The PDK used here is IHP SG13G2 with a modified .lib file: the timing, capacitance and power values were changed, while the .lef, .gds and wire RC files are unchanged. All results below are for the modified .lib, and differ from what the original PDK gives.

File: src/rtl/alu_seq_rot_pkg.sv
// -----------------------------------------------------------------------------
// alu_seq_pkg
// Shared types for the sequential NOT/rotate ALU: opcode and FSM state
// encodings plus the opcode field width. Imported by the interface, the
// rotate-step helper and the top level.
// -----------------------------------------------------------------------------
package alu_seq_pkg;

  localparam int OP_W = 2;

  // Opcode encoding as seen on the operand bus.
  typedef enum logic [OP_W-1:0] {
    OP_NOT  = 2'b00,
    OP_ROL  = 2'b01,
    OP_ROR  = 2'b10,
    OP_PASS = 2'b11
  } op_e;

  // Control FSM: accept, serial rotate, hold result until consumed.
  typedef enum logic [1:0] {
    ST_IDLE = 2'd0,
    ST_ROT  = 2'd1,
    ST_DONE = 2'd2
  } state_e;

endpackage : alu_seq_pkg

File: src/rtl/alu_seq_rot_if.sv
// -----------------------------------------------------------------------------
// alu_seq_rot_if
// Operand/result bus of the sequential ALU.
//   Operand side : in_valid, in_ready, a[WIDTH], b[SW] (rotate amount), op[2]
//   Result side  : out_valid, out_ready, result[WIDTH], cf, sf, zf
// Modports:
//   slave  - the ALU (consumes operands, produces results)
//   master - the producer/consumer pair around it (register file, writeback)
// -----------------------------------------------------------------------------
interface alu_seq_rot_if
  import alu_seq_pkg::*;
#(
  parameter int WIDTH = 5,
  parameter int SW    = $clog2(WIDTH)
);

  logic             in_valid;
  logic             in_ready;
  logic [WIDTH-1:0] a;
  logic [SW-1:0]    b;
  logic [OP_W-1:0]  op;

  logic             out_valid;
  logic             out_ready;
  logic [WIDTH-1:0] result;
  logic             cf;
  logic             sf;
  logic             zf;

  modport slave (
    input  in_valid, a, b, op, out_ready,
    output in_ready, out_valid, result, cf, sf, zf
  );

  modport master (
    output in_valid, a, b, op, out_ready,
    input  in_ready, out_valid, result, cf, sf, zf
  );

endinterface : alu_seq_rot_if

File: src/rtl/alu_rot_step.sv
// -----------------------------------------------------------------------------
// alu_rot_step
// Combinational single-bit rotate of a WIDTH-bit vector.
//   din   in  WIDTH : vector to rotate
//   left  in  1     : 1 = rotate left, 0 = rotate right
//   dout  out WIDTH : rotated vector
//   wrap  out 1     : bit that wrapped around (din MSB for left, LSB for right)
// -----------------------------------------------------------------------------
module alu_rot_step #(
  parameter int WIDTH = 5
) (
  input  logic [WIDTH-1:0] din,
  input  logic             left,
  output logic [WIDTH-1:0] dout,
  output logic             wrap
);

  always_comb begin
    if (left) begin
      dout = {din[WIDTH-2:0], din[WIDTH-1]};
      wrap = din[WIDTH-1];
    end else begin
      dout = {din[0], din[WIDTH-1:1]};
      wrap = din[0];
    end
  end

endmodule : alu_rot_step

File: src/rtl/alu_seq_rot.sv
// -----------------------------------------------------------------------------
// alu_seq_rot
// Sequential ALU: NOT, rotate-left, rotate-right and pass on a WIDTH-bit
// operand. Rotates are performed serially, one bit position per cycle, so a
// rotate by k occupies the block for k cycles. Results and CF/SF/ZF flags are
// registered and held until the consumer takes them.
//   clk    in  : rising-edge clock
//   rst_n  in  : asynchronous active-low reset
//   bus    slave modport of alu_seq_rot_if:
//          in_valid/in_ready/a/b/op  - operand handshake (accepted in IDLE only)
//          out_valid/out_ready       - result handshake (held in DONE)
//          result/cf/sf/zf           - registered result and flags
// -----------------------------------------------------------------------------
module alu_seq_rot
  import alu_seq_pkg::*;
#(
  parameter int WIDTH = 5,
  parameter int SW    = $clog2(WIDTH)
) (
  input  logic          clk,
  input  logic          rst_n,
  alu_seq_rot_if.slave  bus
);

  state_e           state_q, state_d;
  logic [WIDTH-1:0] acc_q,   acc_d;
  logic [SW-1:0]    cnt_q,   cnt_d;
  logic             dir_q,   dir_d;   // 1 = rotate left
  logic             cf_q,    cf_d;
  logic             sf_q,    sf_d;
  logic             zf_q,    zf_d;

  logic [SW-1:0]    k;
  logic [WIDTH-1:0] step_out;
  logic             step_wrap;

  // Rotate amount reduced modulo WIDTH. b is SW bits wide, so b < 2*WIDTH and
  // a single conditional subtract is enough. For power-of-two widths the
  // compare is never true and k is just b.
  always_comb begin
    if ({1'b0, bus.b} >= (SW+1)'(WIDTH)) begin
      k = bus.b - SW'(WIDTH);
    end else begin
      k = bus.b;
    end
  end

  alu_rot_step #(
    .WIDTH (WIDTH)
  ) u_step (
    .din  (acc_q),
    .left (dir_q),
    .dout (step_out),
    .wrap (step_wrap)
  );

  always_comb begin
    // NOTE: every variable gets a hold value first so no path through the
    // case statement leaves one unassigned (which would infer a latch).
    state_d = state_q;
    acc_d   = acc_q;
    cnt_d   = cnt_q;
    dir_d   = dir_q;
    cf_d    = cf_q;
    sf_d    = sf_q;
    zf_d    = zf_q;

    unique case (state_q)
      ST_IDLE: begin
        if (bus.in_valid) begin
          cf_d = 1'b0;
          unique case (op_e'(bus.op))
            OP_NOT: begin
              acc_d   = ~bus.a;
              state_d = ST_DONE;
            end
            OP_PASS: begin
              acc_d   = bus.a;
              state_d = ST_DONE;
            end
            OP_ROL, OP_ROR: begin
              acc_d = bus.a;
              dir_d = (op_e'(bus.op) == OP_ROL);
              if (k == '0) begin
                state_d = ST_DONE;
              end else begin
                cnt_d   = k;
                state_d = ST_ROT;
              end
            end
          endcase
        end
      end

      ST_ROT: begin
        acc_d = step_out;
        cf_d  = step_wrap;
        cnt_d = cnt_q - SW'(1);
        if (cnt_q == SW'(1)) begin
          state_d = ST_DONE;
        end
      end

      ST_DONE: begin
        if (bus.out_ready) begin
          state_d = ST_IDLE;
        end
      end

      default: begin
        state_d = ST_IDLE;
      end
    endcase

    // Sign/zero are taken from the final accumulator value on the cycle the
    // FSM enters DONE, so they stay frozen while the result is held.
    if (state_d == ST_DONE && state_q != ST_DONE) begin
      sf_d = acc_d[WIDTH-1];
      zf_d = (acc_d == '0);
    end
  end

  // NOTE: sequential state uses non-blocking assignments so all flops sample
  // their _d values from the same pre-edge snapshot.
  always_ff @(posedge clk or negedge rst_n) begin
    if (!rst_n) begin
      state_q <= ST_IDLE;
      acc_q   <= '0;
      cnt_q   <= '0;
      dir_q   <= 1'b0;
      cf_q    <= 1'b0;
      sf_q    <= 1'b0;
      zf_q    <= 1'b0;
    end else begin
      state_q <= state_d;
      acc_q   <= acc_d;
      cnt_q   <= cnt_d;
      dir_q   <= dir_d;
      cf_q    <= cf_d;
      sf_q    <= sf_d;
      zf_q    <= zf_d;
    end
  end

  assign bus.in_ready  = (state_q == ST_IDLE);
  assign bus.out_valid = (state_q == ST_DONE);
  assign bus.result    = acc_q;
  assign bus.cf        = cf_q;
  assign bus.sf        = sf_q;
  assign bus.zf        = zf_q;

endmodule : alu_seq_rot

File: src/flat_wrapper.sv
// flat-port wrapper written by rule: the top's interface ports become plain ports
module alu_seq_rot_flat import alu_seq_pkg::*;
#(
  parameter int WIDTH = 5,
  parameter int SW    = $clog2(WIDTH)
)
  (clk, rst_n, bus_in_valid, bus_a, bus_b, bus_op, bus_out_ready, bus_in_ready, bus_out_valid, bus_result, bus_cf, bus_sf, bus_zf);
  alu_seq_rot_if #(.WIDTH(WIDTH), .SW(SW)) bus_i ();
  input  logic clk;
  input  logic rst_n;
  input wire logic [$bits(bus_i.in_valid)-1:0] bus_in_valid;
  input wire logic [$bits(bus_i.a)-1:0] bus_a;
  input wire logic [$bits(bus_i.b)-1:0] bus_b;
  input wire logic [$bits(bus_i.op)-1:0] bus_op;
  input wire logic [$bits(bus_i.out_ready)-1:0] bus_out_ready;
  output wire logic [$bits(bus_i.in_ready)-1:0] bus_in_ready;
  output wire logic [$bits(bus_i.out_valid)-1:0] bus_out_valid;
  output wire logic [$bits(bus_i.result)-1:0] bus_result;
  output wire logic [$bits(bus_i.cf)-1:0] bus_cf;
  output wire logic [$bits(bus_i.sf)-1:0] bus_sf;
  output wire logic [$bits(bus_i.zf)-1:0] bus_zf;
  assign bus_i.in_valid = bus_in_valid;
  assign bus_i.a = bus_a;
  assign bus_i.b = bus_b;
  assign bus_i.op = bus_op;
  assign bus_i.out_ready = bus_out_ready;
  assign bus_in_ready = bus_i.in_ready;
  assign bus_out_valid = bus_i.out_valid;
  assign bus_result = bus_i.result;
  assign bus_cf = bus_i.cf;
  assign bus_sf = bus_i.sf;
  assign bus_zf = bus_i.zf;
  alu_seq_rot #(.WIDTH(WIDTH), .SW(SW)) u_core (.clk(clk), .rst_n(rst_n), .bus(bus_i));
endmodule
File: config.mk
export PLATFORM = ihp-sg13g2
export DESIGN_NAME = alu_seq_rot_flat
export DESIGN_NICKNAME = d
export VERILOG_FILES = /design/src/rtl/alu_seq_rot_pkg.sv /design/src/rtl/alu_seq_rot_if.sv /design/src/rtl/alu_rot_step.sv /design/src/rtl/alu_seq_rot.sv /design/src/flat_wrapper.sv
export SDC_FILE = /design/constraint.sdc
export NUM_CORES = 1
export LEC_CHECK = 0
export ABC_AREA = 0
export BUFFER_PORTS_ARGS = -buffer_cell sg13g2_buf_4
export CAP_MARGIN = 20
export CORE_AREA = 24 24 87 90
export CTS_BUF_LIST = sg13g2_buf_4 sg13g2_buf_8
export DETAILED_ROUTE_END_ITERATION = 8
export DIE_AREA = 0 0 111 114
export GPL_ROUTABILITY_DRIVEN = 0
export LIB_FILES = /design/modified/sg13g2_stdcell_typ_1p20V_25C.lib
export PLACE_DENSITY_LB_ADDON = 0.3
export RECOVER_POWER = 100
export SLEW_MARGIN = 10
export SYNTH_ARGS = -nofsm -noshare
export SYNTH_HDL_FRONTEND = slang
export SYNTH_SLANG_ARGS = --single-unit
File: constraint.sdc
create_clock -name clk -period 1.05 [get_ports clk]
set_input_delay 0.1575 -clock clk [delete_from_list [all_inputs] [get_ports clk]]
set_output_delay 0.1575 -clock clk [all_outputs]
set_load 0.01 [all_outputs]
File: ihp-sg13g2_excerpts/config.mk
# From ihp-sg13g2/config.mk (excerpt)
# The design's config.mk overrides what is set with ?=.
export DONT_USE_CELLS += \
sg13g2_lgcp_1 \
sg13g2_sighold \
sg13g2_slgcp_1 \
sg13g2_dfrbp_2
export IO_PLACER_V ?= Metal2
export IO_PLACER_H ?= Metal3
export MIN_ROUTING_LAYER    ?= Metal2
export MAX_ROUTING_LAYER    ?= Metal5
File: ihp-sg13g2_excerpts/tech.lef
# From ihp-sg13g2/lef/sg13g2_tech.lef (excerpt)
LAYER Metal2
  TYPE ROUTING ;
  DIRECTION VERTICAL ;
  PITCH 0.48 ;
  WIDTH 0.20 ;
END Metal2
LAYER Metal3
  TYPE ROUTING ;
  DIRECTION HORIZONTAL ;
  PITCH 0.42 ;
  WIDTH 0.20 ;
END Metal3
LAYER Metal4
  TYPE ROUTING ;
  DIRECTION VERTICAL ;
  PITCH 0.48 ;
  WIDTH 0.20 ;
END Metal4
LAYER Metal5
  TYPE ROUTING ;
  DIRECTION HORIZONTAL ;
  PITCH 0.42 ;
  WIDTH 0.20 ;
END Metal5
# From ihp-sg13g2/lef/sg13g2_stdcell.lef (excerpt)
SITE CoreSite
  CLASS CORE ;
  SIZE 0.48 BY 3.78 ;
END CoreSite
File: ihp-sg13g2_excerpts/setRC.tcl
# From ihp-sg13g2/setRC.tcl (excerpt)
# kohm/um and pF/um, for estimates until the routed wires are extracted.
set_layer_rc -layer Metal2 -resistance 2.53519E-03 -capacitance 1.69121E-04
set_layer_rc -layer Metal3 -resistance 1.54329E-03 -capacitance 1.82832E-04
set_layer_rc -layer Metal4 -resistance 6.31424E-04 -capacitance 1.66454E-04
set_layer_rc -layer Metal5 -resistance 6.84051E-04 -capacitance 8.57431E-05
set_wire_rc -signal -resistance 2.07259E-03 -capacitance 1.73072E-04
set_wire_rc -clock -resistance 2.48603E-03 -capacitance 1.44812E-04
File: ihp-sg13g2_excerpts/modified/cells.lib
/* modified .lib: these are not the original PDK's values */
/* An excerpt, not the whole library; the values are the modified ones that the flow read. Cells:
   for some kinds of gate, the type with the most total area after synthesis of the first run. Some
   cells of the worst setup path after synthesis of the first run are included. Some of that path's
   arcs have their delay table, with only the index points near the path's slews and loads. Where
   several tables fit an arc's edges, the slowest sets its delay; tables that set no delay on this
   path are left out. Further tables are examples, with their first few index points only. Other
   cells, attributes and tables are omitted. */
/* /design/modified/sg13g2_stdcell_typ_1p20V_25C.lib (modified) */
library (sg13g2_stdcell_typ_1p20V_25C) {
  delay_model : table_lookup;
  capacitive_load_unit (1,pf);
  leakage_power_unit : "1pW";
  time_unit : "1ns";
  voltage_unit : "1V";
  input_threshold_pct_fall : 50;
  input_threshold_pct_rise : 50;
  nom_voltage : 1.2;
  output_threshold_pct_fall : 50;
  output_threshold_pct_rise : 50;
  slew_lower_threshold_pct_fall : 20;
  slew_lower_threshold_pct_rise : 20;
  slew_upper_threshold_pct_fall : 80;
  slew_upper_threshold_pct_rise : 80;
  power_lut_template (POWER_7x7ds1) {
    variable_1 : input_transition_time;
    variable_2 : total_output_net_capacitance;
  }
  lu_table_template (TIMING_DELAY_7x7ds1) {
    variable_1 : input_net_transition;
    variable_2 : total_output_net_capacitance;
  }
  power_lut_template (passive_POWER_7x1ds1) {
    variable_1 : input_transition_time;
  }
  cell (sg13g2_a21oi_1) {
    area : 9.072;
    cell_leakage_power : 69.831;
    pin (Y) {
      direction : "output";
      function : "!((A1*A2)+B1)";
    }
    pin (A1) {
      direction : "input";
      capacitance : 0.00280295;
    }
    pin (A2) {
      direction : "input";
      capacitance : 0.00283603;
    }
    pin (B1) {
      direction : "input";
      capacitance : 0.00267681;
    }
  }
  cell (sg13g2_a221oi_1) {
    area : 14.5152;
    pin (Y) {
      direction : "output";
      function : "!((A1*A2)+(B1*B2)+C1)";
      timing () {
        related_pin : "B2";
        timing_sense : negative_unate;
        timing_type : combinational;
        when : "(A1 * !A2 * B1 * !C1)";
        cell_rise (TIMING_DELAY_7x7ds1) {
          index_1 ("0.0186, 0.0966");
          index_2 ("0.001, 0.0234");
          values ( \
            "0.115923, 0.331452", \
            "0.147168, 0.364597" \
          );
        }
      }
    }
    pin (A1) {
      direction : "input";
      capacitance : 0.00275889;
    }
    pin (A2) {
      direction : "input";
      capacitance : 0.0027923;
    }
    pin (B1) {
      direction : "input";
      capacitance : 0.00271981;
    }
    pin (B2) {
      direction : "input";
      capacitance : 0.00280915;
    }
    pin (C1) {
      direction : "input";
      capacitance : 0.00265599;
    }
  }
  cell (sg13g2_and2_1) {
    area : 9.072;
    cell_leakage_power : 82.566;
    pin (X) {
      direction : "output";
      function : "(A*B)";
      timing () {
        related_pin : "A";
        timing_sense : positive_unate;
        timing_type : combinational;
        cell_rise (TIMING_DELAY_7x7ds1) {
          index_1 ("0.0186, 0.0966, 0.174");
          index_2 ("0.001, 0.0234, 0.039");
          values ( \
            "0.0556899, 0.113469, 0.150179", \
            "0.0827292, 0.141326, 0.177972", \
            "0.100473, 0.159764, 0.1966" \
          );
        }
      }
    }
    pin (A) {
      direction : "input";
      capacitance : 0.0019832;
    }
    pin (B) {
      direction : "input";
      capacitance : 0.00197817;
    }
  }
  cell (sg13g2_buf_8) {
    area : 23.5872;
    cell_leakage_power : 561.079;
    pin (X) {
      direction : "output";
      function : "A";
      timing () {
        related_pin : "A";
        timing_sense : positive_unate;
        timing_type : combinational;
        cell_rise (TIMING_DELAY_7x7ds1) {
          index_1 ("0.0186, 0.0966");
          index_2 ("0.001, 0.1872");
          values ( \
            "0.0519595, 0.119701", \
            "0.087121, 0.155956" \
          );
        }
      }
    }
    pin (A) {
      direction : "input";
      capacitance : 0.00899407;
    }
  }
  cell (sg13g2_dfrbpq_1) {
    area : 48.9888;
    cell_leakage_power : 296.099;
    pin (Q) {
      direction : "output";
      function : "IQ";
      timing () {
        related_pin : "CLK";
        timing_sense : non_unate;
        timing_type : rising_edge;
        cell_rise (TIMING_DELAY_7x7ds1) {
          index_1 ("0.0186, 0.0966");
          index_2 ("0.001, 0.0234, 0.039");
          values ( \
            "0.157875, 0.223772, 0.267521", \
            "0.195822, 0.262299, 0.306165" \
          );
        }
      }
    }
    pin (CLK) {
      direction : "input";
      capacitance : 0.00279738;
      internal_power () {
        rise_power (passive_POWER_7x1ds1) {
          index_1 ("0.0186, 0.0966");
          values ( \
            "0.0117096, 0.0113001" \
          );
        }
      }
    }
    pin (D) {
      direction : "input";
      capacitance : 0.00143382;
    }
    pin (RESET_B) {
      direction : "input";
      capacitance : 0.00513753;
    }
    ff (IQ,IQN) {
      clear : "RESET_B'";
      clocked_on : "CLK";
      next_state : "D";
    }
  }
  cell (sg13g2_inv_1) {
    area : 5.4432;
    cell_leakage_power : 37.8019;
    pin (Y) {
      direction : "output";
      function : "!(A)";
      timing () {
        related_pin : "A";
        timing_sense : negative_unate;
        timing_type : combinational;
        cell_rise (TIMING_DELAY_7x7ds1) {
          index_1 ("0.0186, 0.0966");
          index_2 ("0.001, 0.0234, 0.039");
          values ( \
            "0.0248833, 0.102725, 0.155046", \
            "0.0481984, 0.154129, 0.208534" \
          );
        }
      }
    }
    pin (A) {
      direction : "input";
      capacitance : 0.00309685;
    }
  }
  cell (sg13g2_mux2_2) {
    area : 19.9584;
    cell_leakage_power : 132.996;
    pin (X) {
      direction : "output";
      function : "(!S*A0)+(S*A1)";
      timing () {
        related_pin : "A0";
        timing_sense : positive_unate;
        timing_type : combinational;
        cell_rise (TIMING_DELAY_7x7ds1) {
          index_1 ("0.0186, 0.0966, 0.174");
          index_2 ("0.001, 0.0468");
          values ( \
            "0.101713, 0.189571", \
            "0.144289, 0.232652", \
            "0.175219, 0.265438" \
          );
        }
      }
    }
    pin (A0) {
      direction : "input";
      capacitance : 0.00238399;
    }
    pin (A1) {
      direction : "input";
      capacitance : 0.00247273;
    }
    pin (S) {
      direction : "input";
      capacitance : 0.00433627;
    }
  }
  cell (sg13g2_nand2_1) {
    area : 7.2576;
    cell_leakage_power : 46.31;
    pin (Y) {
      direction : "output";
      function : "!(A*B)";
      internal_power () {
        related_pin : "B";
        rise_power (POWER_7x7ds1) {
          index_1 ("0.0186, 0.0966");
          index_2 ("0.001, 0.0234");
          values ( \
            "0.00153452, 0.00165058", \
            "0.00141451, 0.0015435" \
          );
        }
      }
    }
    pin (A) {
      direction : "input";
      capacitance : 0.00323224;
    }
    pin (B) {
      direction : "input";
      capacitance : 0.00333549;
    }
  }
  cell (sg13g2_nand4_1) {
    area : 10.8864;
    pin (Y) {
      direction : "output";
      function : "!(A*B*C*D)";
      timing () {
        related_pin : "B";
        timing_sense : negative_unate;
        timing_type : combinational;
        cell_fall (TIMING_DELAY_7x7ds1) {
          index_1 ("0.0966, 0.174, 0.3294");
          index_2 ("0.001, 0.0234");
          values ( \
            "0.0961335, 0.278413", \
            "0.114381, 0.308479", \
            "0.140746, 0.36316" \
          );
        }
      }
    }
    pin (A) {
      direction : "input";
      capacitance : 0.00321555;
    }
    pin (B) {
      direction : "input";
      capacitance : 0.00337158;
    }
    pin (C) {
      direction : "input";
      capacitance : 0.00339256;
    }
    pin (D) {
      direction : "input";
      capacitance : 0.00335926;
    }
  }
  cell (sg13g2_nor2_1) {
    area : 7.2576;
    cell_leakage_power : 49.7541;
    pin (Y) {
      direction : "output";
      function : "!(A+B)";
      timing () {
        related_pin : "A";
        timing_sense : negative_unate;
        timing_type : combinational;
        cell_rise (TIMING_DELAY_7x7ds1) {
          index_1 ("0.0186, 0.0966, 0.174");
          index_2 ("0.001, 0.0234, 0.039");
          values ( \
            "0.0343973, 0.141792, 0.215411", \
            "0.0538007, 0.167313, 0.241179", \
            "0.0643438, 0.189581, 0.264389" \
          );
        }
      }
    }
    pin (A) {
      direction : "input";
      capacitance : 0.00301027;
    }
    pin (B) {
      direction : "input";
      capacitance : 0.00288987;
    }
  }
  cell (sg13g2_o21ai_1) {
    area : 9.072;
    cell_leakage_power : 117.775;
    pin (Y) {
      direction : "output";
      function : "!((A1+A2)*B1)";
      timing () {
        related_pin : "A1";
        timing_sense : negative_unate;
        timing_type : combinational;
        cell_rise (TIMING_DELAY_7x7ds1) {
          index_1 ("0.0186, 0.0966");
          index_2 ("0.001, 0.0234");
          values ( \
            "0.0828835, 0.277297", \
            "0.118232, 0.31748" \
          );
        }
      }
    }
    pin (A1) {
      direction : "input";
      capacitance : 0.00313554;
    }
    pin (A2) {
      direction : "input";
      capacitance : 0.00310676;
    }
    pin (B1) {
      direction : "input";
      capacitance : 0.00298496;
    }
  }
  cell (sg13g2_or2_2) {
    area : 10.8864;
    cell_leakage_power : 127.77;
    pin (X) {
      direction : "output";
      function : "(A+B)";
      timing () {
        related_pin : "A";
        timing_sense : positive_unate;
        timing_type : combinational;
        cell_rise (TIMING_DELAY_7x7ds1) {
          index_1 ("0.0186, 0.0966, 0.174");
          index_2 ("0.001, 0.0468");
          values ( \
            "0.0452726, 0.0939672", \
            "0.073523, 0.12274", \
            "0.0928214, 0.143496" \
          );
        }
      }
    }
    pin (A) {
      direction : "input";
      capacitance : 0.00243153;
    }
    pin (B) {
      direction : "input";
      capacitance : 0.00226079;
    }
  }
  cell (sg13g2_xor2_1) {
    area : 14.5152;
    cell_leakage_power : 125.676;
    pin (X) {
      direction : "output";
      function : "(A^B)";
      timing () {
        related_pin : "B";
        timing_sense : non_unate;
        timing_type : combinational;
        cell_fall (TIMING_DELAY_7x7ds1) {
          index_1 ("0.0966, 0.174, 0.3294");
          index_2 ("0.001, 0.0234");
          values ( \
            "0.0800427, 0.206072", \
            "0.101489, 0.24946", \
            "0.131113, 0.317916" \
          );
        }
      }
      internal_power () {
        related_pin : "B";
        rise_power (POWER_7x7ds1) {
          index_1 ("0.0186, 0.0966");
          index_2 ("0.001, 0.0234, 0.039");
          values ( \
            "0.00645675, 0.0060763, 0.00587961", \
            "0.00582355, 0.0057731, 0.00564602" \
          );
        }
      }
    }
    pin (A) {
      direction : "input";
      capacitance : 0.00677942;
    }
    pin (B) {
      direction : "input";
      capacitance : 0.00606002;
    }
  }
}
(results with the modified .lib)
---- Word level (Yosys, flattened, before mapping) ----
Index checks and enable logic that the tools add are counted.
word-level totals
  output and inout port bits .............. 10
  flip-flop bits (word level) ............. 14
  word-level logic and storage cells ...... 52
operators by class
  multiplexer cells ....................... 18
  $lt $le $gt $ge ......................... 1
  reductions and logical operators ........ 12
  add/subtract/negate cells ............... 2
  equal/unequal tests ..................... 11
  bitwise operators ....................... 1
operators by type and width
  cell                                                    count
  one-hot mux 5 bit (2 select lines)                      2
  2-to-1 mux 3 bit                                        4
  2-to-1 mux 5 bit                                        2
  equality test 2 bit (second input constant)             4
  2-to-1 mux 2 bit                                        4
  inequality test 2 bit (second input constant)           3
  one-hot mux 2 bit (3 select lines)                      1
  one-hot mux 3 bit (2 select lines)                      1
  zero test 5 bit                                         1
  inverter 5 bit                                          1
  equality test 2 x 1 -> 1 bit (second input constant)    2
  zero test 2 bit                                         2
  one-hot mux 2 bit (2 select lines)                      1
  AND reduction 4 bit                                     1
  OR reduction 2 bit                                      2
  equality test 3 x 1 -> 1 bit (second input constant)    1
  >= comparator 3 bit (second input constant)             1
  zero test 3 bit                                         1
  AND reduction 3 bit                                     1
  OR reduction 3 bit                                      1
  subtractor 3 x 1 -> 3 bit (second input constant)       1
  subtractor 3 bit (second input constant)                1
  2-to-1 mux 1 bit                                        2
  inequality test 2 x 1 -> 1 bit (second input constant)  1
  4 further kinds                                         4

---- Depth between registers and ports, before layout ----
Gate-level depths: netlist of the first run.
  word-level depth ........................ 9
  mapped depth ............................ 7
  gate-level depth less buffers ........... 5

---- Modules after synthesis ----
From an unflattened synthesis of the first run, not the netlist that was laid out.
second synthesis, totals
  cell total of the unflattened synthesis .. 105
  area, all modules ....................... 1589.2 um2
by module, submodules not included
  module        cells each  area each (um2)  seq. area each (um2)  instances
  alu_seq_rot   99          1480.4           685.8                 1
  alu_rot_step  6           108.9            0.0                   1

---- Least setup slack after synthesis of the first run ----
OpenSTA, ideal clock, no wires.
  kind .................................... in2reg
  start point ............................. input port bus_op[0]
  end point ............................... register u_core.zf_q (netlist: u_core.bus.zf)
  slack ................................... 17 ps
  cell stages on the path ................. 5
  arrival time ............................ 898 ps
  library setup time ...................... 135 ps
  cell sequence ........................... nor2_1 > xor2_1 > a221oi_1 > nand4_1 > o21ai_1
on the way
  longest elaborated chain between the ends .. 7
RTL lines
  item                                               line                text
  from (decl)                                        flat_wrapper.sv:14  input wire logic [$bits(bus_i.op)-1:0] bus_op;
  equality test 2 bit, or another cell as far along  alu_seq_rot.sv:72   unique case (op_e'(bus.op))
  OR reduction 2 bit, on equally long branches       --
  one-hot mux 2 bit (2 select lines)                 alu_seq_rot.sv:72
  2-to-1 mux 2 bit                                   alu_seq_rot.sv:70   if (bus.in_valid) begin
  one-hot mux 2 bit (3 select lines)                 alu_seq_rot.sv:68   unique case (state_q)
  equality test 2 bit                                alu_seq_rot.sv:117  if (state_d == ST_DONE && state_q != ST_DONE) begin
  logical AND 1 bit                                  alu_seq_rot.sv:117
  to (signal assigned)                               alu_seq_rot.sv:141  zf_q <= zf_d;
  to (decl)                                          alu_seq_rot.sv:31   logic zf_q, zf_d;
Parallel ways exist; a longest one is shown, timed or not.
A chain may end at the register's enable or synchronous reset.

---- Worst setup path after layout of the first run ----
  start point ............................. register u_core.state_q[1]
  end point ............................... register u_core.zf_q (netlist: u_core.bus.zf)
on the way
  longest elaborated chain between the ends .. 4
RTL lines
  item                                               line                text
  from (decl)                                        alu_seq_rot.sv:25   state_e state_q, state_d;
  from (signal assigned)                             alu_seq_rot.sv:135  state_q <= state_d;
  equality test 2 bit, or another cell as far along  alu_seq_rot.sv:68
  one-hot mux 2 bit (3 select lines)                 alu_seq_rot.sv:68
  equality test 2 bit                                alu_seq_rot.sv:117
  logical AND 1 bit                                  alu_seq_rot.sv:117
Parallel ways exist; a longest one is shown, timed or not.

---- Cells and area after synthesis of the first run, for the excerpt's cell types ----
instances and area
  cell type         count  total area (um2)
  dfrbpq_1          14     685.8
  xor2_1            7      101.6
  nand2_1           13     94.3
  o21ai_1           10     90.7
  a21oi_1           6      54.4
  a221oi_1          3      43.5
  inv_1             8      43.5
  nor2_1            6      43.5
  mux2_2            2      39.9
  nand4_1           3      32.7
  buf_8             1      23.6
  or2_2             1      10.9
  and2_1            1      9.1
  other types (13)  25     281.1
  total             100    1554.8

---- Cell delays on the worst setup path before layout of the first run ----
OpenSTA, ideal clock, no wires.
start of the path
  kind .................................... in2reg
  input arrival ........................... 0.1575 ns
arcs
  cell type  timing arc  transitions   input slew (ns)  output load (pF)  cell delay (ns)
  nor2_1     A -> Y      fall -> rise  0.0000           0.0308            0.1705
  xor2_1     B -> X      rise -> fall  0.2184           0.0028            0.1224
  a221oi_1   B2 -> Y     fall -> rise  0.0834           0.0066            0.1965
  nand4_1    B -> Y      rise -> fall  0.1674           0.0030            0.1305
  o21ai_1    A1 -> Y     fall -> rise  0.0934           0.0014            0.1206
at the end point
  arrival time ............................ 0.8979 ns
  data required time ...................... 0.9149 ns
  slack ................................... 0.0170 ns

(results with the modified .lib)
==> qor.txt, run 1 <==
CP endpoint kind: flip-flop
final worst setup slack: -35.0 ps
Yosys reg bits: 14
max-fanout violation count: 0
core region area: 3800 um2
combinational power share: 0.382
# IOs: 24
cts bufs inserted: 3
vias per cell: 5.90
fill count: 237
Routed WL per cell: 24.0 um
most frequent cells in the layout: buf_1 (20), buf_4 (19), nand2_1 (13)
Taps Inserted: 0
Cell Pwr Density: 1140 nW/um2
clock sinks: 14
CTS tree: done
buffers added on ports: 23
share of layout cells above drive strength 1: 0.197
grt ovf: 0
largest net degree at the start of global routing: 9
WP data required: 1080 ps
Detail Route Metal3 WL: 1430 um
Hold Path End: u_core.state_q[1]
origin of the worst min-delay path: bus_out_ready
clock skew: 2.11 ps
maximum vdd drop: 7.00 mV
Switch Pwr: 717 uW
initial DRC count: 68
# nets final: 158
worst r2r src: u_core.state_q[1]
area delta synth->final: 30.9%
first-pass GRT wire length: 5340 um
Max-slew headroom: 0.903
fin. max-slew vios: 0
initial antenna violation count: 0
Crit. Startpoint: u_core.state_q[1]
critical path peak fanout: 5
CP startpoint kind: flip-flop
H-tree depth: 1
cell area after layout: 2040 um2
Reg2Reg Setup Slack: -30 ps
Hold Slack: 198 ps
Final Hold Fails: 0
Metal4 WL post-DR: 122 um
WHS Path Cells: 3
CP Class: reg -> reg
Mapped Cells: 100
worst reg2reg path depth: 6
clock group share of total power: 0.086
sequential power share: 0.532
Metal2 WL: 1850 um
die height: 114 um
worst-margin pin slew: 244 ps
Antenna diodes: 0
Final min period: 1080 ps
P_leak: 89.4 nW
warnings from Yosys: 1
failing checks: negative setup slack
max layer used: Metal4
site row count: 16
DRT Wirelength: 3410 um
largest family of logic cells by synthesized area: simple AND/OR/NAND/NOR gates
post-route antenna net violation count: 0
P_int: 1.61 mW
simple-gate portion of the synthesized area: 0.198
CTS Buffer Depth: 2
Die Width: 111 um
DP HPWL: 2920 um
Worst Path Arrival: 1120 ps
Place WS: -99.5 ps
Hold Buf Count CTS: 0
post-synth design cell area: 1550 um2
mux cell area share after synthesis: 0.0490
clock transition at the registers of the reported paths: 40 ps
Root Driver: buf_4
clock latency on the worst-skew pair: 160 ps
commonest non-fill, non-tap cell in the layout: buf_1
complex-gate fraction of the synthesized area: 0.184
Pre-Repair DR Iteration Count: 4
Min-Delay Path Class: in -> reg
vias in the first global route: 852
DRC Markers: 0
Max-Cap Viols: 0
R2R Path End: u_core.bus.zf
RSZ-0062 raised after global routing: yes
XOR/XNOR Fraction of Synth Area: 0.0653
syn nets: 114
status: complete, but fails checks
via count: 838
part of the Yosys area used for sequential elements: 0.441
switching part of the total: 0.308
Tcrit/Tclk final: 1.03
Final setup viols: 2
Tot Pwr: 2.33 mW
Starting Density: 0.409
GRT Util Overall: 0.0388
Post-DP Area: 1960 um2
fmax: 922 MHz
synth unique cells: 26
Mean Syn Cell Area: 15.5 um2
die area: 12700 um2
## worst max-delay path by stage
stage	to	slack (ps)	cells after the start
6_report	u_core.bus.zf	-30	6
5_1_grt	u_core.bus.zf	-140	6
4_1_cts	u_core.bus.zf	20	5
3_5_place_dp	u_core.bus.zf	-100	6
3_3_place_gp	u_core.bus.zf	-8	6
2_1_floorplan	u_core.bus.zf	20	5
## state kept, by name (all words and copies together), names as in the netlist
signal,flops
u_core.bus.cf,1
u_core.bus.result,5
u_core.bus.sf,1
u_core.bus.zf,1
u_core.cnt_q,3
u_core.dir_q,1
u_core.state_q,2
## critical path: stages, from the launching register on
cell and delay, ps:
dfrbpq_2 220, inv_4 40, o21ai_1 130, buf_1 100
a221oi_1 200, nand4_1 150, o21ai_1 120
## stage by stage
step | std cells | setup TNS (ps) | util
6_report | 142 | -68.1 | 0.535
5_1_grt | 142 | -233 | 0.535
4_1_cts | 139 | 0 | 0.532
3_5_place_dp | 135 | -151 | 0.516
3_3_place_gp | 135 | -12.4 | 0.516
2_1_floorplan | 100 | 0 | -
## routing by layer
layer,GRT usage,vias up
Metal1,-,442
Metal2,0.102,373
Metal3,0.0588,23
Metal4,0,0
Metal5,0,-
## repair_timing
item,CTS,global route
setup buffers,1,3
gates resized for setup,2,3
endpoints found under the setup margin,1,2
pin swaps,2,5
## synth_stat cells
master | number | area [um2]
a21o_2 | 1 | 14.5
o21ai_1 | 10 | 90.7
inv_2 | 1 | 7.26
nor2b_1 | 3 | 27.2
nand2b_1 | 4 | 36.3
nor4_1 | 2 | 21.8
and2_1 | 1 | 9.07
xor2_1 | 7 | 102
a21o_1 | 4 | 50.8
a22oi_1 | 3 | 32.5
a221oi_1 | 3 | 43.5
nor2_1 | 6 | 43.5
buf_1 | 1 | 7.26
a21oi_1 | 6 | 54.4
nand2_1 | 13 | 94.3
inv_1 | 8 | 43.5
nand2b_2 | 1 | 14.5
or2_2 | 1 | 10.9
nand3_1 | 1 | 9.07
dfrbpq_1 | 14 | 686
buf_8 | 1 | 23.6
buf_4 | 1 | 14.5
mux2_2 | 2 | 39.9
nand4_1 | 3 | 32.7
mux2_1 | 2 | 36.3
nor3_1 | 1 | 9.07
## power by group through the flow
| stage | combinational (mW) | clock, mW | sequential [mW] |
|---|---|---|---|
| 3_3_place_gp | 0.842 | 0 | 1.24 |
| 6_report | 0.890 | 0.200 | 1.24 |
| 4_1_cts | 0.894 | 0.208 | 1.24 |
| 2_1_floorplan | 0.495 | 0 | 1.22 |
| 3_5_place_dp | 0.877 | 0 | 1.24 |
| 5_1_grt | 1.00 | 0.222 | 1.26 |
## final cells by class
type	count	area, um2	area share
sequential	14	689	0.339
inverter	9	54.4	0.0267
multi-input combinational	74	784	0.385
timing repair buffer	42	464	0.228
clock buffer	3	43.5	0.0214
## cells by family (layout without fill, tap and decap cells)
family / after synthesis / after routing
simple gates: 36 / 36
flops: 14 / 14
mux: 4 / 4
xor+xnor: 7 / 7
buf+inv: 12 / 54
compound gates: 27 / 27
Power figures use the tool's default switching activity.
==> run 2: changes to the inputs <==
Settings changed: BUFFER_PORTS_ARGS -buffer_cell sg13g2_buf_4 to -buffer_cell sg13g2_buf_2.
(results with the modified .lib)
==> qor.txt, run 2 (synthesized netlist as in run 1, its figures left out) <==
status: finished, final reports clean (was complete, but fails checks)
CP Class: reg -> reg (unchanged)
grt ovf: 0 (unchanged)
fmax: 975 MHz (was 922 MHz)
Antenna diodes: 0 (unchanged)
cts bufs inserted: 3 (unchanged)
sequential power share: 0.532 (about the same)
die area: 12700 um2 (unchanged)
clock latency on the worst-skew pair: 170 ps (was 160 ps)
# IOs: 24 (unchanged)
site row count: 16 (unchanged)
P_int: 1.61 mW (about the same)
GR Util Metal3: 0.0580 (was 0.0588)
most frequent cells in the layout: buf_1 (29), buf_2 (14), nand2_1 (13) (was buf_1 (20), buf_4 (19), nand2_1 (13))
Min-Delay Path Class: in -> reg (unchanged)
clock transition at the registers of the reported paths: 50 ps (was 40 ps)
P_leak: 93.4 nW (was 89.4 nW)
Taps Inserted: 0 (unchanged)
Max-Cap Viols: 0 (unchanged)
Max-slew headroom: 0.918 (was 0.903)
# nets final: 162 (was 158)
H-tree depth: 1 (unchanged)
Die Width: 111 um (unchanged)
Routed WL per cell: 23.2 um (was 24.0 um)
max-fanout violation count: 0 (unchanged)
maximum vdd drop: 8.10 mV (was 7.00 mV)
DRC Markers: 0 (unchanged)
commonest non-fill, non-tap cell in the layout: buf_1 (unchanged)
clock sinks: 14 (unchanged)
fin. max-slew vios: 0 (unchanged)
Worst Path Arrival: 1060 ps (was 1120 ps)
initial DRC count: 61 (was 68)
max FFs per register: 5 (unchanged)
Final min period: 1030 ps (was 1080 ps)
Pre-Repair DR Iteration Count: 4 (unchanged)
Starting Density: 0.409 (unchanged)
first-pass GRT wire length: 5450 um (was 5340 um)
Tcrit/Tclk final: 0.977 (was 1.03)
fill count: 235 (was 237)
CP startpoint kind: flip-flop (unchanged)
GRT Util Overall: 0.0391 (was 0.0388)
Final Hold Fails: 0 (unchanged)
Cell Pwr Density: 1190 nW/um2 (was 1140 nW/um2)
Final setup viols: 0 (was 2)
buffers added on ports: 23 (unchanged)
vias in the first global route: 902 (was 852)
DP HPWL: 2830 um (was 2920 um)
Switch Pwr: 731 uW (was 717 uW)
Hold Buf Count CTS: 0 (unchanged)
initial antenna violation count: 0 (unchanged)
clock skew: 6.52 ps (was 2.11 ps)
largest net degree at the start of global routing: 9 (unchanged)
core region area: 3800 um2 (unchanged)
vias per cell: 5.85 (was 5.90)
GRT Metal4 Usage: 0 (unchanged)
Root Driver: buf_4 (unchanged)
CTS tree: done (unchanged)
CP endpoint kind: flip-flop (unchanged)
via count: 854 (was 838)
switching part of the total: 0.313 (was 0.308)
critical path peak fanout: 7 (was 5)
area delta synth->final: 26.3% (was 30.9%)
DRT Wirelength: 3390 um (was 3410 um)
CTS Buffer Depth: 2 (unchanged)
die height: 114 um (unchanged)
RSZ-0062 raised after global routing: yes (unchanged)
worst-margin pin slew: 206 ps (was 244 ps)
GR Util Metal2: 0.105 (was 0.102)
WP data required: 1080 ps (about the same)
post-route antenna net violation count: 0 (unchanged)
combinational power share: 0.378 (was 0.382)
Core Util, Final: 0.516 (was 0.535)
clock group share of total power: 0.090 (was 0.086)
Most Crowded Layer GR: Metal2 (unchanged)
share of layout cells above drive strength 1: 0.219 (was 0.197)
Hold Slack: 169 ps (was 198 ps)
[run 2: changes by cell type in the layout (fill, tap and decap cells not counted), moves of 2 or more]
cell	before	now
buf_2	0	14
buf_4	19	5
buf_1	20	29
dlygate4sd2_1	6	0
inv_2	0	2
[run 2: layout make-up]
class | instances | area, um2 | share of cell area
multi-input cells | 74 | 786 | 0.400
repair buffers | 46 | 390 | 0.199
inverters | 9 | 52.6 | 0.0268
flip-flops and latches | 14 | 691 | 0.352
clock buffers | 3 | 43.5 | 0.0222
[run 2: what timing repair did]
action / in CTS / in global routing
setup endpoints to repair: 2 / 3
setup buffers: 5 / 1
resized for setup: 0 / 8
pin swaps: 2 / 4
[run 2: routing by layer]
layer   share of wire  vias to the layer above  wire [um]
Metal1              -                      449          -
Metal5         0.0044                        -         15
Metal3           0.42                       17       1420
Metal2           0.56                      386       1900
Metal4          0.013                        2         45
[run 2: power groups by stage]
| stage | Sequential, mW | Combinational, mW | Clock, mW |
|---|---|---|---|
| detailed placement | 1.24 | 0.809 | 0 |
| CTS | 1.23 | 0.863 | 0.214 |
| global placement | 1.23 | 0.789 | 0 |
| finish | 1.24 | 0.883 | 0.210 |
| floorplan | 1.22 | 0.495 | 0 |
| global route | 1.27 | 1.00 | 0.236 |
[run 2: path summary, 6_finish.rpt]
kind                                   startpoint                    to  slack [ps]  cells after the start
worst min register to register      u_core.bus.zf         u_core.bus.zf         320                      2
min in group asynchronous                   rst_n     u_core.state_q[1]         300                      1
max in group asynchronous                   rst_n  u_core.bus.result[3]         480                      2
worst max register to register  u_core.state_q[0]         u_core.bus.zf          20                      7
worst min-delay path                bus_out_ready     u_core.state_q[1]         170                      3
worst max-delay path            u_core.state_q[0]         u_core.bus.zf          20                      7
[run 2: critical path, cell delays in order (launching register included)]
cell,delay [ps]
dfrbpq_2,200
buf_8,70
nand2b_2,40
buf_4,100
a21oi_1,50
a221oi_1,150
nand4_1,150
o21ai_1,130
[run 2: per-stage QoR]
step                cells  TNS (ps)  setup WS [ps]  cell area (um2)  power, mW
finish                146         0           24.5             1960       2.34
global placement      138     -32.8          -18.9             1850       2.02
detailed placement    138      -204           -137             1850       2.05
floorplan             100         0           17.0             1550       1.71
CTS                   146         0           2.38             1940       2.31
global route          146     -85.9          -57.2             1960       2.51
==> run 3: changes to the inputs <==
Settings changed: SYNTH_HIERARCHICAL set to 1.
(results with the modified .lib)
==> qor.txt, run 3 <==
status: complete, but fails checks (was finished, final reports clean)
failing checks: negative setup slack
area leader, netlist: dfrbpq_1 (unchanged)
Critical path buffers and inverters: 1 (was 2)
clock group share of total power: 0.086 (was 0.090)
CP endpoint kind: flip-flop (unchanged)
sequential power share: 0.506 (was 0.532)
warnings from Yosys: 5 (was 1)
H-tree depth: 1 (unchanged)
CTS tree: done (unchanged)
max layer used: Metal4 (was Metal5)
Pre-Repair DR Iteration Count: 4 (unchanged)
CP peak stage delay: 240 ps (was 200 ps)
Layout Cells excl Fill: 164 (was 146)
complex-gate fraction of the synthesized area: 0.178 (was 0.184)
most frequent cells in the layout: buf_1 (39), buf_2 (16), inv_1 (11), dfrbpq_1 (11), nor2_1 (10) (was buf_1 (29), buf_2 (14), nand2_1 (13))
first-pass GRT wire length: 5900 um (was 5450 um)
GRT Util Overall: 0.0418 (was 0.0391)
synth unique cells: 21 (was 26)
cts bufs inserted: 3 (unchanged)
commonest non-fill, non-tap cell in the layout: buf_1 (unchanged)
clock latency on the worst-skew pair: 170 ps (about the same)
combinational power share: 0.408 (was 0.378)
fmax: 921 MHz (was 975 MHz)
Switch Pwr: 808 uW (was 731 uW)
fill count: 231 (was 235)
# nets final: 179 (was 162)
CP startpoint kind: flip-flop (unchanged)
Synth top area share: 0.432 (was 0.441)
count leader, synth: dfrbpq_1 (unchanged)
Taps Inserted: 0 (unchanged)
Worst Path Arrival: 1110 ps (was 1060 ps)
RSZ-0062 raised after global routing: yes (unchanged)
max FFs per register: 5 (unchanged)
# IOs: 24 (unchanged)
maximum vdd drop: 6.31 mV (was 8.10 mV)
Tcrit/Tclk final: 1.03 (was 0.977)
largest family of logic cells by synthesized area: simple AND/OR/NAND/NOR gates (unchanged)
crit-path cells: mux2_1 -> inv_2 -> a21oi_2 -> a221oi_1 -> nand4_1 -> o21ai_1 (was buf_8 -> nand2b_2 -> buf_4 -> a21oi_1 -> a221oi_1 -> nand4_1 -> o21ai_1)
Final setup viols: 1 (was 0)
CP max stage cell: dfrbpq_2 (unchanged)
placed insts: 151 (was 138)
post-synth design cell area: 1590 um2 (was 1550 um2)
Starting Density: 0.418 (was 0.409)
die area: 12700 um2 (unchanged)
P_int: 1.69 mW (was 1.61 mW)
Metal2 WL: 1870 um (was 1900 um)
site row count: 16 (unchanged)
Core Util, Final: 0.553 (was 0.516)
clock transition at the registers of the reported paths: 50 ps (about the same)
DP HPWL: 2910 um (was 2830 um)
Final Hold Fails: 0 (unchanged)
worst-margin pin slew: 231 ps (was 206 ps)
largest net degree at the start of global routing: 9 (unchanged)
Max-slew headroom: 0.908 (was 0.918)
Antenna diodes: 0 (unchanged)
Yosys reg bits: 14 (unchanged)
Tot Pwr: 2.49 mW (was 2.34 mW)
initial DRC count: 163 (was 61)
Final min period: 1090 ps (was 1030 ps)
area delta synth->final: 32.4% (was 26.3%)
CTS Buffer Depth: 2 (unchanged)
DRT Wirelength: 3600 um (was 3390 um)
vias in the first global route: 954 (was 902)
max-fanout violation count: 0 (unchanged)
core region area: 3800 um2 (unchanged)
clock sinks: 14 (unchanged)
Max-Cap Viols: 0 (unchanged)
final worst setup slack: -35.3 ps (was 24.5 ps)
part of the Yosys area used for sequential elements: 0.432 (was 0.441)
share of layout cells above drive strength 1: 0.177 (was 0.219)
switching part of the total: 0.324 (was 0.313)
P_leak: 86.5 nW (was 93.4 nW)
die height: 114 um (unchanged)
Min-Delay Path Class: in -> reg (unchanged)
vias per cell: 5.60 (was 5.85)
Mean Syn Cell Area: 15.1 um2 (was 15.5 um2)
DRC Markers: 0 (unchanged)
Hold Buf Count CTS: 0 (unchanged)
XOR/XNOR Fraction of Synth Area: 0.0639 (was 0.0653)
initial antenna violation count: 0 (unchanged)
Synth area leaders: dfrbpq_1 (43%), mux2_1 (9.1%), a21oi_1 (5.7%) (was dfrbpq_1 (44%), xor2_1 (6.5%), nand2_1 (6.1%))
top post-synthesis cells by count: dfrbpq_1 (14), inv_1 (12), nor2_1 (11) (was dfrbpq_1 (14), nand2_1 (13), o21ai_1 (10))
post-route antenna net violation count: 0 (unchanged)
grt ovf: 0 (unchanged)
Routed WL per cell: 22.0 um (was 23.2 um)
critical path peak fanout: 7 (unchanged)
fin. max-slew vios: 0 (unchanged)
Cell Pwr Density: 1180 nW/um2 (was 1190 nW/um2)
Root Driver: buf_4 (unchanged)
Metal4 WL post-DR: 155 um (was 45 um)
simple-gate portion of the synthesized area: 0.183 (was 0.198)
Top delay family on crit path: compound AO/OA/AOI/OAI gates (unchanged)
via count: 918 (was 854)
buffers added on ports: 23 (unchanged)
Synth Flop Type: dfrbpq_1 (unchanged)
syn nets: 119 (was 114)
Place WS: -71.4 ps (was -137 ps)
Detail Route Metal3 WL: 1570 um (was 1420 um)
Mapped Cells: 105 (was 100)
mux cell area share after synthesis: 0.0913 (was 0.0490)
CP Class: reg -> reg (unchanged)
clock skew: 10.8 ps (was 6.52 ps)
Die Width: 111 um (unchanged)
WP data required: 1070 ps (was 1080 ps)
[run 3: routing by layer]
layer,track usage,up-vias
Metal1,-,491
Metal2,0.115,397
Metal3,0.0602,30
Metal4,0,0
Metal5,0,-
[run 3: cell families after synthesis]
group	count (synthesis)
flops	14
xor+xnor	7
simple gates	35
compound gates	27
buf+inv	14
mux	8
[run 3: final timing paths]
kind | end | slack [ps] | start | cells after the start
worst max-delay path | u_core/bus.zf | -40 | u_core/dir_q | 6
worst min-delay path | u_core/dir_q | 170 | bus_op[0] | 3
worst max register to register | u_core/bus.zf | -40 | u_core/dir_q | 6
worst min register to register | u_core/bus.zf | 300 | u_core/bus.zf | 2
max in group asynchronous | u_core/bus.result[2] | 590 | rst_n | 2
min in group asynchronous | u_core/bus.cf | 250 | rst_n | 1
[run 3: cell type report]
type / count / area, um2 / area share
Clock buffer: 3 / 43.5 / 0.0207
Clock inverter: 1 / 5.44 / 0.00259
Inverter: 13 / 79.8 / 0.0379
Multi-Input combinational cell: 77 / 833 / 0.396
Sequential cell: 14 / 691 / 0.328
Timing Repair Buffer: 56 / 452 / 0.215
[run 3: power by group through the flow]
stage                     clock network [mW]  registers, mW  logic [mW]
after detailed placement                   0           1.27       0.946
after floorplan                            0           1.28       0.479
after global routing                   0.242           1.29        1.16
after CTS                              0.221           1.26        1.02
after global placement                     0           1.26       0.918
final                                  0.214           1.26        1.02
[run 3: worst register-to-register path: stages (launching register included)]
cell	delay, ps
dfrbpq_2	240
mux2_1	220
inv_2	50
a21oi_2	60
a221oi_1	120
nand4_1	130
o21ai_1	120
[run 3: repair_timing]
action                                  in CTS  in global routing
resized for setup                            3                  3
pin swaps                                    6                  1
endpoints found under the setup margin       2                  7
setup buffers                                8                  1
[run 3: per-stage QoR]
step	hold slack [ps]	TNS, ps	area, um2
floorplan	250	0	1590
global placement	287	-19.8	1990
detailed placement	295	-110	1990
CTS	168	-17.9	2100
global route	187	-101	2100
finish	169	-35.3	2100
